## config.mk

```make
export PLATFORM = asap7
export DESIGN_NAME = tlc1543_xfer_flat
export DESIGN_NICKNAME = d
export VERILOG_FILES = /design/src/rtl/tlc1543_xfer_if.sv /design/src/rtl/tlc1543_xfer.sv /design/src/flat_wrapper.sv
export SDC_FILE = /design/constraint.sdc
export NUM_CORES = 1
export LEC_CHECK = 0
export ABC_AREA = 1
export BUFFER_PORTS_ARGS = -buffer_cell BUFx2_ASAP7_75t_R
export CORE_MARGIN = 1.2
export CORE_UTILIZATION = 50
export CORNER = TC
export DETAILED_ROUTE_END_ITERATION = 8
export GPL_TIMING_DRIVEN = 0
export HOLD_SLACK_MARGIN = 12.0
export PLACE_DENSITY_LB_ADDON = 0.1
export SLEW_MARGIN = 0
export SYNTH_ARGS = -nofsm -noshare
export SYNTH_HDL_FRONTEND = slang
export SYNTH_SLANG_ARGS = --single-unit
```

## constraint.sdc

```tcl
# times in ps, capacitances in fF
create_clock -name clk_in -period 290 [get_ports clk_in]
set_clock_uncertainty 5 [all_clocks]
set_input_delay 58 -clock clk_in [delete_from_list [all_inputs] [get_ports clk_in]]
set_output_delay 58 -clock clk_in [all_outputs]
set_load 0.5 [all_outputs]
```

## src/rtl/tlc1543_xfer_if.sv

```systemverilog
// ============================================================================
// Module      : tlc1543_xfer_if
// Description : Bundle of request, ADC pin and result signals for the
//               TLC1543 transaction sequencer.
//               Requester side (master) drives:
//                 start, channel, eoc_rise, adc_dout
//               Sequencer side (slave) drives:
//                 adc_cs_n, adc_ioclk, adc_addr, busy, data_out,
//                 result_ch, data_valid, timeout
// Revision    : 1.0 - initial release
// ============================================================================
`default_nettype none

interface tlc1543_xfer_if;
    logic       start;       // one-cycle conversion request
    logic [3:0] channel;     // address captured together with start
    logic       eoc_rise;    // rising-edge pulse of the EOC pin
    logic       adc_dout;    // ADC DATA OUT pin
    logic       adc_cs_n;    // ADC chip select
    logic       adc_ioclk;   // ADC I/O CLOCK
    logic       adc_addr;    // ADC ADDRESS pin
    logic       busy;        // transaction in progress
    logic [9:0] data_out;    // last result, MSB first received
    logic [3:0] result_ch;   // channel that data_out belongs to
    logic       data_valid;  // one-cycle pulse on data_out update
    logic       timeout;     // sticky EOC timeout flag

    modport master (
        output start, channel, eoc_rise, adc_dout,
        input  adc_cs_n, adc_ioclk, adc_addr, busy,
               data_out, result_ch, data_valid, timeout
    );

    modport slave (
        input  start, channel, eoc_rise, adc_dout,
        output adc_cs_n, adc_ioclk, adc_addr, busy,
               data_out, result_ch, data_valid, timeout
    );
endinterface

`default_nettype wire

```

## src/rtl/tlc1543_xfer.sv

```systemverilog
// ============================================================================
// Module      : tlc1543_xfer
// Description : Transaction sequencer for the TLC1543 10-bit serial ADC.
//               On each accepted start it drops CS, clocks the 4-bit
//               channel address out MSB-first while clocking the previous
//               conversion result in, releases CS, waits for the EOC
//               rising-edge pulse (or a timeout) and publishes the word.
// Ports       : clk_in - system clock, rising edge
//               rst_n  - asynchronous active-low reset
//               bus    - tlc1543_xfer_if.slave (request, ADC pins, result)
// Revision    : 1.0 - initial release
// ============================================================================
`default_nettype none

module tlc1543_xfer #(
    parameter int CLK_DIV     = 25,   // clk_in cycles per I/O-clock half period (>=2)
    parameter int CS_SETUP    = 4,    // clk_in cycles from CS fall to SHIFT (>=1)
    parameter int EOC_TIMEOUT = 5000  // WAIT_EOC abort threshold (>=1)
) (
    input wire            clk_in,
    input wire            rst_n,
    tlc1543_xfer_if.slave bus
);

    // ------------------------------------------------------------------
    // Counter sizing
    // ------------------------------------------------------------------
    localparam int c_CNT_MAX = (CS_SETUP > EOC_TIMEOUT) ? CS_SETUP : EOC_TIMEOUT;
    localparam int c_CNT_W   = $clog2(c_CNT_MAX + 1);
    localparam int c_HALF_W  = $clog2(CLK_DIV);

    localparam logic [c_CNT_W-1:0]  c_SETUP_LAST = c_CNT_W'(CS_SETUP - 1);
    // Without an EOC pulse WAIT_EOC lasts EOC_TIMEOUT+1 cycles, so DONE
    // lands EOC_TIMEOUT+1 cycles after the first cycle with CS high.
    localparam logic [c_CNT_W-1:0]  c_EOC_LAST   = c_CNT_W'(EOC_TIMEOUT);
    localparam logic [c_HALF_W-1:0] c_HALF_LAST  = c_HALF_W'(CLK_DIV - 1);
    localparam logic [3:0]          c_LAST_BIT   = 4'd9;

    typedef enum logic [2:0] {
        S_IDLE     = 3'd0,
        S_SETUP    = 3'd1,
        S_SHIFT    = 3'd2,
        S_HOLD     = 3'd3,
        S_WAIT_EOC = 3'd4,
        S_DONE     = 3'd5
    } state_t;

    state_t              r_state;
    logic [c_CNT_W-1:0]  r_cnt;       // SETUP length / EOC timeout
    logic [c_HALF_W-1:0] r_half;      // position inside an I/O-clock half period
    logic [3:0]          r_bit;       // bit period 0..9 within SHIFT
    logic [9:0]          r_shift;     // incoming result, MSB first
    logic [3:0]          r_cur_ch;    // channel addressed by this transaction
    logic [3:0]          r_prev_ch;   // channel the ADC is returning now
    logic                r_cs_n;
    logic                r_ioclk;
    logic                r_addr;
    logic                r_busy;
    logic [9:0]          r_data_out;
    logic [3:0]          r_result_ch;
    logic                r_data_valid;
    logic                r_timeout;

    always_ff @(posedge clk_in or negedge rst_n) begin
        if (!rst_n) begin
            r_state      <= S_IDLE;
            r_cnt        <= '0;
            r_half       <= '0;
            r_bit        <= 4'd0;
            r_shift      <= 10'd0;
            r_cur_ch     <= 4'd0;
            r_prev_ch    <= 4'hF;
            r_cs_n       <= 1'b1;
            r_ioclk      <= 1'b0;
            r_addr       <= 1'b0;
            r_busy       <= 1'b0;
            r_data_out   <= 10'd0;
            r_result_ch  <= 4'hF;
            r_data_valid <= 1'b0;
            r_timeout    <= 1'b0;
        end else begin
            r_data_valid <= 1'b0;

            case (r_state)
                S_IDLE: begin
                    if (bus.start) begin
                        r_cur_ch  <= bus.channel;
                        r_timeout <= 1'b0;
                        r_busy    <= 1'b1;
                        r_cs_n    <= 1'b0;
                        // Address MSB must already be on the pin during SETUP.
                        r_addr    <= bus.channel[3];
                        r_cnt     <= '0;
                        r_state   <= S_SETUP;
                    end
                end

                S_SETUP: begin
                    if (r_cnt == c_SETUP_LAST) begin
                        r_cnt   <= '0;
                        r_half  <= '0;
                        r_bit   <= 4'd0;
                        r_ioclk <= 1'b0;
                        r_state <= S_SHIFT;
                    end else begin
                        r_cnt <= r_cnt + 1'b1;
                    end
                end

                S_SHIFT: begin
                    if (r_half == c_HALF_LAST) begin
                        r_half <= '0;
                        if (!r_ioclk) begin
                            // Rising edge of the I/O clock: capture DATA OUT.
                            r_ioclk <= 1'b1;
                            r_shift <= {r_shift[8:0], bus.adc_dout};
                        end else begin
                            // Falling edge: the ADC latched the address bit on
                            // the rise, so the next one goes out now, giving a
                            // full low phase of setup before the next rise.
                            r_ioclk <= 1'b0;
                            case (r_bit)
                                4'd0:    r_addr <= r_cur_ch[2];
                                4'd1:    r_addr <= r_cur_ch[1];
                                4'd2:    r_addr <= r_cur_ch[0];
                                default: r_addr <= 1'b0;
                            endcase
                            if (r_bit == c_LAST_BIT) begin
                                r_state <= S_HOLD;
                            end else begin
                                r_bit <= r_bit + 4'd1;
                            end
                        end
                    end else begin
                        r_half <= r_half + 1'b1;
                    end
                end

                S_HOLD: begin
                    if (r_half == c_HALF_LAST) begin
                        r_half  <= '0;
                        r_cs_n  <= 1'b1;
                        r_cnt   <= '0;
                        r_state <= S_WAIT_EOC;
                    end else begin
                        r_half <= r_half + 1'b1;
                    end
                end

                S_WAIT_EOC: begin
                    // DONE's outputs are registered on the way in so that
                    // data_valid is high exactly during the DONE cycle.
                    if (bus.eoc_rise || (r_cnt == c_EOC_LAST)) begin
                        if (!bus.eoc_rise) begin
                            r_timeout <= 1'b1;
                        end
                        r_data_out   <= r_shift;
                        r_result_ch  <= r_prev_ch;
                        r_prev_ch    <= r_cur_ch;
                        r_data_valid <= 1'b1;
                        r_state      <= S_DONE;
                    end else begin
                        r_cnt <= r_cnt + 1'b1;
                    end
                end

                S_DONE: begin
                    r_busy  <= 1'b0;
                    r_state <= S_IDLE;
                end

                default: begin
                    r_state <= S_IDLE;
                end
            endcase
        end
    end

    assign bus.adc_cs_n   = r_cs_n;
    assign bus.adc_ioclk  = r_ioclk;
    assign bus.adc_addr   = r_addr;
    assign bus.busy       = r_busy;
    assign bus.data_out   = r_data_out;
    assign bus.result_ch  = r_result_ch;
    assign bus.data_valid = r_data_valid;
    assign bus.timeout    = r_timeout;

endmodule

`default_nettype wire

```

## src/flat_wrapper.sv

```systemverilog
// flat-port wrapper written by rule: the top's interface ports become plain ports
module tlc1543_xfer_flat 
#(
    parameter int CLK_DIV     = 25,                                                   
    parameter int CS_SETUP    = 4,                                                
    parameter int EOC_TIMEOUT = 5000                                   
)
  (clk_in, rst_n, bus_start, bus_channel, bus_eoc_rise, bus_adc_dout, bus_adc_cs_n, bus_adc_ioclk, bus_adc_addr, bus_busy, bus_data_out, bus_result_ch, bus_data_valid, bus_timeout);
  tlc1543_xfer_if bus_i ();
  input wire clk_in;
  input wire rst_n;
  input wire logic [$bits(bus_i.start)-1:0] bus_start;
  input wire logic [$bits(bus_i.channel)-1:0] bus_channel;
  input wire logic [$bits(bus_i.eoc_rise)-1:0] bus_eoc_rise;
  input wire logic [$bits(bus_i.adc_dout)-1:0] bus_adc_dout;
  output wire logic [$bits(bus_i.adc_cs_n)-1:0] bus_adc_cs_n;
  output wire logic [$bits(bus_i.adc_ioclk)-1:0] bus_adc_ioclk;
  output wire logic [$bits(bus_i.adc_addr)-1:0] bus_adc_addr;
  output wire logic [$bits(bus_i.busy)-1:0] bus_busy;
  output wire logic [$bits(bus_i.data_out)-1:0] bus_data_out;
  output wire logic [$bits(bus_i.result_ch)-1:0] bus_result_ch;
  output wire logic [$bits(bus_i.data_valid)-1:0] bus_data_valid;
  output wire logic [$bits(bus_i.timeout)-1:0] bus_timeout;
  assign bus_i.start = bus_start;
  assign bus_i.channel = bus_channel;
  assign bus_i.eoc_rise = bus_eoc_rise;
  assign bus_i.adc_dout = bus_adc_dout;
  assign bus_adc_cs_n = bus_i.adc_cs_n;
  assign bus_adc_ioclk = bus_i.adc_ioclk;
  assign bus_adc_addr = bus_i.adc_addr;
  assign bus_busy = bus_i.busy;
  assign bus_data_out = bus_i.data_out;
  assign bus_result_ch = bus_i.result_ch;
  assign bus_data_valid = bus_i.data_valid;
  assign bus_timeout = bus_i.timeout;
  tlc1543_xfer #(.CLK_DIV(CLK_DIV), .CS_SETUP(CS_SETUP), .EOC_TIMEOUT(EOC_TIMEOUT)) u_core (.clk_in(clk_in), .rst_n(rst_n), .bus(bus_i));
endmodule
```

# [Word level (Yosys, flattened, before mapping)]
# Cells that the tools add are included.
[classes] muxes=40 reduce_logical=23 n_addsub=3 eq_ne=21 bitwise=1
[op_table] cell="$mux 13" n=4
[op_table] cell="$pmux 13 s4" n=1
[op_table] cell="$mux 3" n=7
[op_table] cell="$mux 4" n=4
[op_table] cell="$pmux 3 s5" n=1
[op_table] cell="$add 13x1->13 const B" n=1
[op_table] cell="$eq 13x13->1 const B" n=1
[op_table] cell="$eq 13x2->1 const B" n=1
[op_table] cell="$mux 1" n=13
[op_table] cell="$ne 2x1->1 const B" n=6
[op_table] cell="$reduce_and 4->1" n=3
[op_table] cell="$reduce_bool 2->1" n=6
[op_table] cell="$mux 5" n=2
[op_table] cell="$pmux 1 s2" n=5
[op_table] cell="$pmux 5 s2" n=1
[op_table] cell="$reduce_and 3->1" n=3
[op_table] cell="$ne 2x2->1 const B" n=4
[op_table] cell="$pmux 4 s2" n=1
[op_table] cell="$reduce_and 2->1" n=4
[op_table] cell="$reduce_and 7->1" n=1
[op_table] cell="$eq 3x2->1 const B" n=2
[op_table] cell="$eq 3x3->1 const B" n=2
[op_table] cell="$add 5x1->5 const B" n=1
[op_table] cell="$eq 5x5->1 const B" n=1
[op_table] cell="other kinds (13)" n=13
[totals] reg_bits=63 output_inout_bits=20

# [Longest topological paths before layout]
# Gate-level depths: netlist of run 1.
[depth] word_depth=5 ltp_mapped=9 ltp_nobuf=9

# [Worst setup path after synthesis of run 1]
# OpenSTA, ideal clock, no wires.
[synth_timing] path_kind="reg2reg" from="register u_core.r_state[0]" to="register u_core.r_cnt[0]" path_slack_ps=-6.8 synth_period_minus_slack_ps=296.8 required_ps=261.3 stages_incl_launch_ff=9 arrival_time_ps=268.0 setup_ps=23.7 path_cell_list="DFFASRHQNx1 -> NAND2x2 -> NOR3x1 -> AOI21x1 -> OAI21x1 -> INVx2 -> NAND2x2 -> BUFx6f -> OAI21x1"
[synth_between] elab_chain_len=3 word_cells_on_any_way=10
[synth_rtl] item="start, declared" line="tlc1543_xfer.sv:48" text="state_t r_state;"
[synth_rtl] item="start signal, assigned" line="tlc1543_xfer.sv:66" text="r_state <= S_IDLE;"
[synth_rtl] item="start signal, assigned" line="tlc1543_xfer.sv:94" text="r_state <= S_SETUP;"
[synth_rtl] item="start signal, assigned" line="tlc1543_xfer.sv:104" text="r_state <= S_SHIFT;"
[synth_rtl] item="$eq 3x3->1, or another cell as far along" line="tlc1543_xfer.sv:84" text="case (r_state)"
[synth_rtl] item="$ne 2x2->1 (no source line), or another cell as far along"
[synth_rtl] item="$reduce_and 4->1 (no source line)"
[synth_rtl] item="end signal, assigned" line="tlc1543_xfer.sv:106" text="r_cnt <= r_cnt + 1'b1;"
[synth_rtl] item="end signal, assigned" line="tlc1543_xfer.sv:163" text="r_cnt <= r_cnt + 1'b1;"
[synth_rtl] item="end, declared" line="tlc1543_xfer.sv:49" text="logic [c_CNT_W-1:0] r_cnt;"
# Parallel ways exist; a longest one is shown, timed or not.
# A chain may end at the register's enable or synchronous reset.

# [Worst setup path after layout of run 1]
[layout_timing] from="register u_core.r_state[1]" to="register u_core.r_shift[2]"
[layout_between] elab_chain_len=2
[layout_rtl] item="$eq 3x2->1" line="tlc1543_xfer.sv:84"
[layout_rtl] item="$reduce_and 3->1 (no source line)"
[layout_rtl] item="end signal, assigned" line="tlc1543_xfer.sv:116" text="r_shift <= {r_shift[8:0], bus.adc_dout};"
[layout_rtl] item="end, declared" line="tlc1543_xfer.sv:52" text="logic [9:0] r_shift;"
# Every way passes these cells.

==> qor.txt, run 1 <==
status = finished clean
Final min period = 289.1 ps
Max FO, Critical Path = 7
top post-synthesis cells by count = DFFASRHQNx1, INVx1, NOR2x1, OAI21x1, NAND2x1
DP HPWL = 681.3 um
clk slew on worst S/H paths = 34 ps
CTS buffer count = 9
Max Buffers Root-to-Sink = 2
H-Tree Depth = 3
Setup TNS = 0 ps
Achievable Freq = 3.459 GHz
Placement Cell Area = 61.27 um2
Net count, final = 546
leading area contributor after synthesis = DFFASRHQNx1
Initial DRT Pass Iterations = 4
Finished Cell Area = 67.48 um2
Routed Antenna Nets = 0
WP data required = 332 ps
Cell Pwr Density = 16690 mW/mm2
slew of the pin with the lowest slew margin = 297.9 ps
mean area per synthesized cell = 0.1394 um2
clock latency on the worst-skew pair = 64 ps
max-slew violations = 0
Final Setup Violations = 0
WL per Instance = 1.604 um
Synth cell types = 28
Buf/Inv on CP = 4
max_slew headroom = 6.894%
Syn. warnings = 1
FF+latch count, synth = 63
delay-heaviest family, CP = flip-flops
Hold/Removal Path Class = in2reg
num rows = 38
Pwr Total = 1126 uW
clk sinks = 63
Final Hold Fails = 0
Core ar. = 106.4 um2
placer's final routability congestion estimate = 0.5291
DRT iter0 DRCs = 62
most common cell in the synthesized netlist = DFFASRHQNx1
crit-path cells = INVx2 -> AND3x1 -> BUFx6f -> INVx4 -> OR3x2 -> BUFx6f -> NAND2x1 -> OA21x2
asr flop ratio synth = 100.0%
vias in the first global route = 3439
Worst path slowest cell = DFFASRHQNx1
DR vias/cell = 5.979
CTS tree = built
Post-Syn Instances = 389
Setup crit start kind = register
Max stage delay on crit path = 84 ps
area grow syn2layout = 24.41%
max_cap viols = 0
Setup Crit Path Kind = reg2reg
Yosys top cell area share = 44.03%
Max IR drop VDD = 6230 uV
gr ovfl total = 0
CP most frequent cell = BUFx6f
drt drc = 0
Clock Tree Root = BUFx2
die extent in x = 12.82 um
share of layout cells above drive strength 1 = 29.15%
Worst EP arrival = 331 ps
I/O Pins = 29
Critical Path End Type = register
mapped cell area = 54.24 um2
diodes inserted = 0
Leak Pwr = 0.05246 uW
Synth area leaders = DFFASRHQNx1, OAI21x1, NOR2x1
Filler cells = 570
total wire length = 991 um
first-pass GRT wire length = 1.635 mm
largest net degree at the start of global routing = 64
Starting Density = 50.99%
RSZ-0062 raised after global routing = true
Die ar. = 164.2 um2
top_reg_cell synth = DFFASRHQNx1
port buffer count = 28
DIE HEIGHT = 12.82 um
sequential-to-total area share from yosys stat = 44.03%
Global Route Usage Sum = 7.642%
period utilisation layout = 99.68%
via count = 3695
-- layout by cell type, fill, tap and decap left out, types with 2 or more instances in the layout --
cell,netlist,routed
DFFASRHQNx1,63,63
TIEHIx1,1,63
INVx1,56,56
NOR2x1,46,45
OAI21x1,45,45
BUFx2,3,44
BUFx3,7,42
NAND2x1,42,39
AO21x1,32,31
AND2x2,11,11
NAND3x1,10,10
AND3x1,11,10
OA21x2,10,10
BUFx6f,3,9
AOI21x1,9,9
XOR2x2,9,9
NAND2x2,5,8
NOR2x2,3,4
INVx2,5,4
NOR3x1,4,4
OR3x1,5,4
INVx3,1,3
BUFx4f,0,3
INVx4,0,3
OR2x2,2,2
AOI211x1,2,2
BUFx10,0,2
-- sequential cells by signal, summed over array words and instances (netlist names) --
| register | count |
|---|---|
| u_core.bus.adc_addr | 1 |
| u_core.bus.adc_cs_n | 1 |
| u_core.bus.adc_ioclk | 1 |
| u_core.bus.busy | 1 |
| u_core.bus.data_out | 10 |
| u_core.bus.data_valid | 1 |
| u_core.bus.result_ch | 4 |
| u_core.bus.timeout | 1 |
| u_core.r_bit | 4 |
| u_core.r_cnt | 13 |
| u_core.r_cur_ch | 4 |
| u_core.r_half | 5 |
| u_core.r_prev_ch | 4 |
| u_core.r_shift | 10 |
| u_core.r_state | 3 |
-- path summary, 6_finish.rpt --
kind	slack (ps)	end	depth (start not counted)	from
max in group asynchronous	112	u_core.bus.adc_cs_n$_DFFE_PN1P_	1	rst_n
worst min-delay path	23	u_core.r_cur_ch[2]$_DFFE_PN0P_	3	bus_channel[2]
worst max-delay path	0.9	u_core.r_shift[2]$_DFFE_PN0P_	8	u_core.r_state[1]$_DFFE_PN0P_
worst max register to register	0.9	u_core.r_shift[2]$_DFFE_PN0P_	8	u_core.r_state[1]$_DFFE_PN0P_
worst min register to register	52	u_core.r_prev_ch[3]$_DFFE_PN1P_	1	u_core.r_cur_ch[3]$_DFFE_PN0P_
min in group asynchronous	48	u_core.bus.data_out[8]$_DFFE_PN0P_	1	rst_n
-- metrics by stage --
stage / utilization (%) / hold slack [ps] / cells / worst slack (ps)
CTS: 61.92 / 20.46 / 606 / -0.6345
finish: 63.43 / 22.83 / 618 / 0.9271
detailed placement: 57.59 / 56.23 / 555 / -35.93
floorplan: - / 26.33 / 451 / -5.199
global placement: 57.59 / 54.97 / 555 / -31.22
global route: 63.43 / 17.03 / 618 / -7.693
-- worst register-to-register path, stage by stage (launching register included) --
cell and delay, ps:
DFFASRHQNx1 84, INVx2 20, AND3x1 30, BUFx6f 22, INVx4 9, OR3x2 42, BUFx6f 26, NAND2x1 12
OA21x2 23
-- timing repair --
action                     in CTS  in global routing
resized for setup               3                 20
setup endpoints to repair      51                 44
gates cloned                    1                  2
hold endpoints to repair        6                  0
pin swaps                       9                  9
hold buffers                    5                  0
setup buffers                  29                 11
-- where the power goes --
| part | leakage (uW) | internal (uW) | switching [uW] | total, uW |
|---|---|---|---|---|
| Clock | 0.00165 | 69.2 | 100 | 170 |
| Combinational | 0.0411 | 279 | 370 | 650 |
| Sequential | 0.00967 | 264 | 43.1 | 307 |
-- per-layer routing --
metal	routed length (um)	GRT usage (%)	up-vias
M5	19	2.443	0
M3	526	16.04	164
M6	0	0	0
M2	372	17.34	2046
M1	-	-	1463
M4	73	1.331	22
M7	0	0	-
-- cell families after synthesis --
group,after synthesis,synth area share (%)
AOI/OAI and AO/OA,101,20.05
xor gates and xnor gates,9,2.661
other,1,0.08065
DFF,63,44.03
buffers and inverters,76,8.011
and+or+nand+nor,139,25.16
-- cell type report --
type / count / area, um2 / area share (%)
Tie cell: 63 / 2.756 / 4.084
Multi-Input combinational cell: 249 / 26.24 / 38.89
Inverter: 62 / 2.843 / 4.213
Timing Repair Buffer: 76 / 6.342 / 9.399
Clock buffer: 12 / 1.137 / 1.685
Sequential cell: 63 / 23.88 / 35.39
Buffer: 13 / 1.735 / 2.571
Clock inverter: 4 / 0.3208 / 0.4754
Tap cell: 76 / 2.216 / 3.284
(Power assumes the default switching activity.)
==> inputs of run 2 (changes only) <==
--- a/config.mk
+++ b/config.mk
@@ -16,2 +16,3 @@
 export PLACE_DENSITY_LB_ADDON = 0.1
+export SKIP_LAST_GASP = 1
 export SLEW_MARGIN = 0
==> constraint.sdc (replaced) <==
# times in ps, capacitances in fF
create_clock -name clk_in -period 290 [get_ports clk_in]
set_clock_uncertainty 5 [all_clocks]
set_input_delay 43.5 -clock clk_in [delete_from_list [all_inputs] [get_ports clk_in]]
set_output_delay 43.5 -clock clk_in [all_outputs]
set_load 0.5 [all_outputs]
==> qor.txt, run 2 (synthesis results as in run 1) <==
Worst path slowest cell = DFFASRHQNx1
Placement Cell Area = 61.27 um2 (unchanged)
gr ovfl total = 0 (unchanged)
max-slew violations = 0 (unchanged)
Starting Density = 50.99% (unchanged)
clk sinks = 63 (unchanged)
DIE HEIGHT = 12.82 um (unchanged)
max_cap viols = 0 (unchanged)
crit-path cells = INVx2 -> AND3x1 -> BUFx6f -> INVx4 -> OR3x2 -> BUFx6f -> NAND2x1 -> OA21x2
DR WL M4 = 71 um (-2.7%)
placer's final routability congestion estimate = 0.5291 (unchanged)
most frequent cells in the layout = DFFASRHQNx1, TIEHIx1, INVx1
status = finished clean
H-Tree Depth = 3 (unchanged)
Final min period = 289.8 ps (+0.6870 ps)
flop-to-flop setup slack = 0.2 ps (about the same)
largest net degree at the start of global routing = 64 (unchanged)
Cell Pwr Density = 16630 mW/mm2 (-0.35%)
worst r2r path cells = 8 (unchanged)
Max stage delay on crit path = 85 ps (about the same)
R2R Path Start = u_core.r_state[1]$_DFFE_PN0P_
Filler cells = 574 (+0.70%)
Routed Antenna Nets = 0 (unchanged)
port buffer count = 28 (unchanged)
hold-critical path depth = 4 (+1)
WL per Instance = 1.605 um (about the same)
Hold Path Origin = bus_channel[2]
vias in the first global route = 3468 (+0.84%)
Hold/Removal Path Class = in2reg
Setup crit start kind = register
Final Setup Violations = 0 (unchanged)
area of the multi-input gates = 26.24 um2 (unchanged)
I/O Pins = 29 (unchanged)
CTS buffer count = 9 (unchanged)
Clock Tree Root = BUFx2
first-pass GRT wire length = 1.649 mm (+0.86%)
Max Buffers Root-to-Sink = 2 (unchanged)
Initial DRT Pass Iterations = 4 (unchanged)
Setup Crit Path Kind = reg2reg
via count = 3715 (+0.54%)
Max IR drop VDD = 6227 uV (about the same)
DP HPWL = 681.3 um (unchanged)
M2 Wirelength = 377 um (+1.3%)
RR Endpoint = u_core.r_shift[4]$_DFFE_PN0P_
slew of the pin with the lowest slew margin = 301.8 ps (+3.905 ps)
Core ar. = 106.4 um2 (unchanged)
WP data required = 331 ps (about the same)
clk slew on worst S/H paths = 33 ps (about the same)
diodes inserted = 0 (unchanged)
Max FO, Critical Path = 7 (unchanged)
Achievable Freq = 3.451 GHz (-0.24%)
max FFs per register = 13 (unchanged)
CP most frequent cell = BUFx6f
M3 routed WL = 530 um (+0.76%)
Worst EP arrival = 331 ps (about the same)
Leak Pwr = 0.05280 uW (+0.65%)
Seq. cell area = 23.88 um2 (unchanged)
top routing layer used = M5
Critical Path End Type = register
DRT iter0 DRCs = 67 (+8.1%)
area grow syn2layout = 25.08%
drt drc = 0 (unchanged)
max_slew headroom = 5.674% (-1.2 points)
num rows = 38 (unchanged)
RSZ-0062 raised after global routing = true
period utilisation layout = 99.92% (+0.24 points)
die extent in x = 12.82 um (unchanged)
Net count, final = 551 (+0.92%)
clock latency on the worst-skew pair = 64 ps (about the same)
CTS tree = built
Final Hold Fails = 0 (unchanged)
Hold Path Sink = u_core.r_cur_ch[2]$_DFFE_PN0P_
share of layout cells above drive strength 1 = 29.80% (+0.65 points)
Global Route Usage Sum = 7.693% (+0.051 points)
largest register by flop count = u_core.r_cnt
Final Core Density = 63.77% (+0.34 points)
total wire length = 1.000 mm (+0.91%)
Die ar. = 164.2 um2 (unchanged)
DR vias/cell = 5.963 (-0.27%)
Finished Cell Area = 67.84 um2 (+0.54%)
[run 2: worst max path at each step]
stage	endpoint	startpoint	slack [ps]
2_1_floorplan	u_core.r_cnt[0]$_DFFE_PN0P_	u_core.r_state[0]$_DFFE_PN0P_	-5
3_3_place_gp	u_core.r_cnt[3]$_DFFE_PN0P_	u_core.r_state[0]$_DFFE_PN0P_	-31
3_5_place_dp	u_core.r_cnt[1]$_DFFE_PN0P_	u_core.r_state[0]$_DFFE_PN0P_	-36
4_1_cts	u_core.r_cnt[1]$_DFFE_PN0P_	u_core.r_cnt[11]$_DFFE_PN0P_	-0.6
5_1_grt	u_core.r_shift[8]$_DFFE_PN0P_	u_core.r_state[1]$_DFFE_PN0P_	-8
6_report	u_core.r_shift[4]$_DFFE_PN0P_	u_core.r_state[1]$_DFFE_PN0P_	0.2
[run 2: layout make-up]
class,count,area share [%]
clock inverters,4,0.4728
plain buffers,13,2.557
clock buffers,12,1.676
multi-input cells,249,38.68
well taps,76,3.267
tie cells,63,4.062
inverters,62,4.191
repair buffers,81,9.886
flip-flops and latches,63,35.20
[run 2: per-stage QoR]
| step | instances | total power, uW | hold WS, ps | setup slack [ps] | TNS, ps |
|---|---|---|---|---|---|
| after floorplan | 451 | 768.4 | 11.83 | -5.199 | -50.16 |
| after global placement | 555 | 840.3 | 54.97 | -31.22 | -617.7 |
| after detailed placement | 555 | 847.4 | 56.23 | -35.93 | -802.9 |
| after CTS | 611 | 1071 | 22.74 | -0.6345 | -0.6345 |
| after global routing | 623 | 1176 | 21.04 | -7.693 | -64.85 |
| final | 623 | 1128 | 26.18 | 0.2402 | 0 |
[run 2: metal layers]
layer | global-route usage [%] | vias up
M4 | 1.331 | 24
M1 | - | 1473
M3 | 16.22 | 164
M5 | 2.443 | 0
M2 | 17.38 | 2054
M6 | 0 | 0
M7 | 0 | -
[run 2: timing repair]
item                       in CTS  in global routing
setup endpoints to repair      51                 44
setup buffers                  29                 11
resized for setup               3                 20
hold endpoints to repair        6                  0
pin swaps                       9                  9
cloned                          1                  2
hold buffers                   10                  0
[run 2: worst max-delay path: cells and delay by family (launching register included)]
| kind | cells | cell delay [ps] |
|---|---|---|
| AOI/OAI and AO/OA | 1 | 23 |
| DFF | 1 | 85 |
| buffers and inverters | 4 | 75 |
| and+or+nand+nor | 3 | 83 |
[run 2: power breakdown]
group | switching (uW) | total, uW | internal, uW
clock network | 100 | 170 | 69.2
logic | 372 | 652 | 280
registers | 43.2 | 307 | 264
total | 515 | 1130 | 613
==> inputs of run 3 (changes only) <==
==> constraint.sdc (replaced) <==
# times in ps, capacitances in fF
create_clock -name clk_in -period 290 [get_ports clk_in]
set_clock_uncertainty 5 [all_clocks]
set_input_delay 58 -clock clk_in [delete_from_list [all_inputs] [get_ports clk_in]]
set_output_delay 58 -clock clk_in [all_outputs]
set_load 0.5 [all_outputs]
==> qor.txt, run 3 (synthesis results as in run 1) <==
gr ovfl total = 0 (unchanged)
WP data required = 332 ps (about the same)
Max IR drop VDD = 6230 uV (about the same)
DP HPWL = 681.3 um (unchanged)
DRT iter0 DRCs = 62 (-7.5%)
Setup crit start kind = register
Final Core Density = 63.43% (-0.34 points)
slew of the pin with the lowest slew margin = 297.9 ps (-3.905 ps)
Global Route Usage Sum = 7.642% (-0.051 points)
via count = 3695 (-0.54%)
Die ar. = 164.2 um2 (unchanged)
H-Tree Depth = 3 (unchanged)
I/O Pins = 29 (unchanged)
max FFs per register = 13 (unchanged)
Starting Density = 50.99% (unchanged)
total wire length = 991 um (-0.90%)
worst hold slack = 22.83 ps (-3.357 ps)
clk slew on worst S/H paths = 34 ps (about the same)
area grow syn2layout = 24.41%
CTS tree = built
Clock Tree Root = BUFx2
Final min period = 289.1 ps (-0.6870 ps)
Final Setup Violations = 0 (unchanged)
Critical Path End Type = register
internal power = 612.0 uW (-0.14%)
sequential fraction of design power = 27.2% (about the same)
Worst EP arrival = 331 ps (about the same)
WL per Instance = 1.604 um (about the same)
Routed Antenna Nets = 0 (unchanged)
Initial DRT Pass Iterations = 4 (unchanged)
max-slew violations = 0 (unchanged)
Hold/Removal Path Class = in2reg
Final Hold Fails = 0 (unchanged)
Net count, final = 546 (-0.91%)
NetSw = 513.9 uW (-0.24%)
drt drc = 0 (unchanged)
vias in the first global route = 3439 (-0.84%)
Clock Power Share = 15.1% (about the same)
clock latency on the worst-skew pair = 64 ps (about the same)
Cell Pwr Density = 16690 mW/mm2 (+0.35%)
Leak Pwr = 0.05246 uW (-0.65%)
Core ar. = 106.4 um2 (unchanged)
port buffer count = 28 (unchanged)
most frequent cells in the layout = DFFASRHQNx1, TIEHIx1, INVx1
CTS buffer count = 9 (unchanged)
share of layout cells above drive strength 1 = 29.15% (-0.65 points)
RSZ-0062 raised after global routing = true
worst r2r path cells = 8 (unchanged)
clk sinks = 63 (unchanged)
DR vias/cell = 5.979 (+0.27%)
max_cap viols = 0 (unchanged)
Achievable Freq = 3.459 GHz (+0.24%)
diodes inserted = 0 (unchanged)
first-pass GRT wire length = 1.635 mm (-0.85%)
area of the multi-input gates = 26.24 um2 (unchanged)
Switching Fraction = 45.64% (about the same)
hold-critical path depth = 3 (-1)
period utilisation layout = 99.68% (-0.24 points)
largest register by flop count = u_core.r_cnt
Filler cells = 570 (-0.70%)
Max FO, Critical Path = 7 (unchanged)
num rows = 38 (unchanged)
Max Buffers Root-to-Sink = 2 (unchanged)
Seq. cell area = 23.88 um2 (unchanged)
die extent in x = 12.82 um (unchanged)
largest net degree at the start of global routing = 64 (unchanged)
max_slew headroom = 6.894% (+1.2 points)
DIE HEIGHT = 12.82 um (unchanged)
status = finished clean
placer's final routability congestion estimate = 0.5291 (unchanged)
combinational share of power = 57.7% (about the same)
Setup Crit Path Kind = reg2reg
run 3: routing by layer:
layer | vias to the layer above | routed length [um] | GRT usage [%]
M7 | - | 0 | 0
M6 | 0 | 0 | 0
M5 | 0 | 19 | 2.443
M4 | 22 | 73 | 1.331
M3 | 164 | 526 | 16.04
M2 | 2046 | 372 | 17.34
M1 | 1463 | - | -
run 3: through the flow:
stage	instances	instance area (um2)	total power (uW)	TNS, ps	worst slack, ps
after global routing	618	67.48	1175	-64.85	-7.693
after CTS	606	65.87	1070	-0.6345	-0.6345
after floorplan	451	57.01	768.4	-50.16	-5.199
after detailed placement	555	61.27	847.4	-802.9	-35.93
final	618	67.48	1126	0	0.9271
after global placement	555	61.27	840.3	-617.7	-31.22
run 3: final timing paths:
| kind | slack (ps) | startpoint | endpoint |
|---|---|---|---|
| setup / recovery | 0.9 | u_core.r_state[1]$_DFFE_PN0P_ | u_core.r_shift[2]$_DFFE_PN0P_ |
| hold / removal | 23 | bus_channel[2] | u_core.r_cur_ch[2]$_DFFE_PN0P_ |
| setup reg to reg | 0.9 | u_core.r_state[1]$_DFFE_PN0P_ | u_core.r_shift[2]$_DFFE_PN0P_ |
| hold reg to reg | 52 | u_core.r_cur_ch[3]$_DFFE_PN0P_ | u_core.r_prev_ch[3]$_DFFE_PN1P_ |
| max in group asynchronous | 112 | rst_n | u_core.bus.adc_cs_n$_DFFE_PN1P_ |
| min in group asynchronous | 48 | rst_n | u_core.bus.data_out[8]$_DFFE_PN0P_ |
run 3: power groups by stage:
stage	Clock (uW)	Sequential [uW]	Combinational [uW]
after floorplan	0	317	451
after CTS	171	309	590
after global routing	181	310	683
after global placement	0	324	516
after detailed placement	0	325	522
final	170	307	650
run 3: area by class of cell:
class / instances / share of cell area (%)
Buffer: 13 / 2.571
Clock buffer: 12 / 1.685
Clock inverter: 4 / 0.4754
Inverter: 62 / 4.213
Multi-Input combinational cell: 249 / 38.89
Sequential cell: 63 / 35.39
Tap cell: 76 / 3.284
Tie cell: 63 / 4.084
Timing Repair Buffer: 76 / 9.399
run 3: what timing repair did:
action,CTS,global route
pin swaps,9,9
hold buffers,5,0
setup buffers,29,11
endpoints found under the hold margin,6,0
cloned,1,2
resized for setup,3,20
endpoints found under the setup margin,51,44
run 3: critical path, stage by stage (launching register included):
cell and delay [ps]:
DFFASRHQNx1 84, INVx2 19, AND3x1 29, BUFx6f 22, INVx4 8, OR3x2 42
BUFx6f 26, NAND2x1 12, OA21x2 23
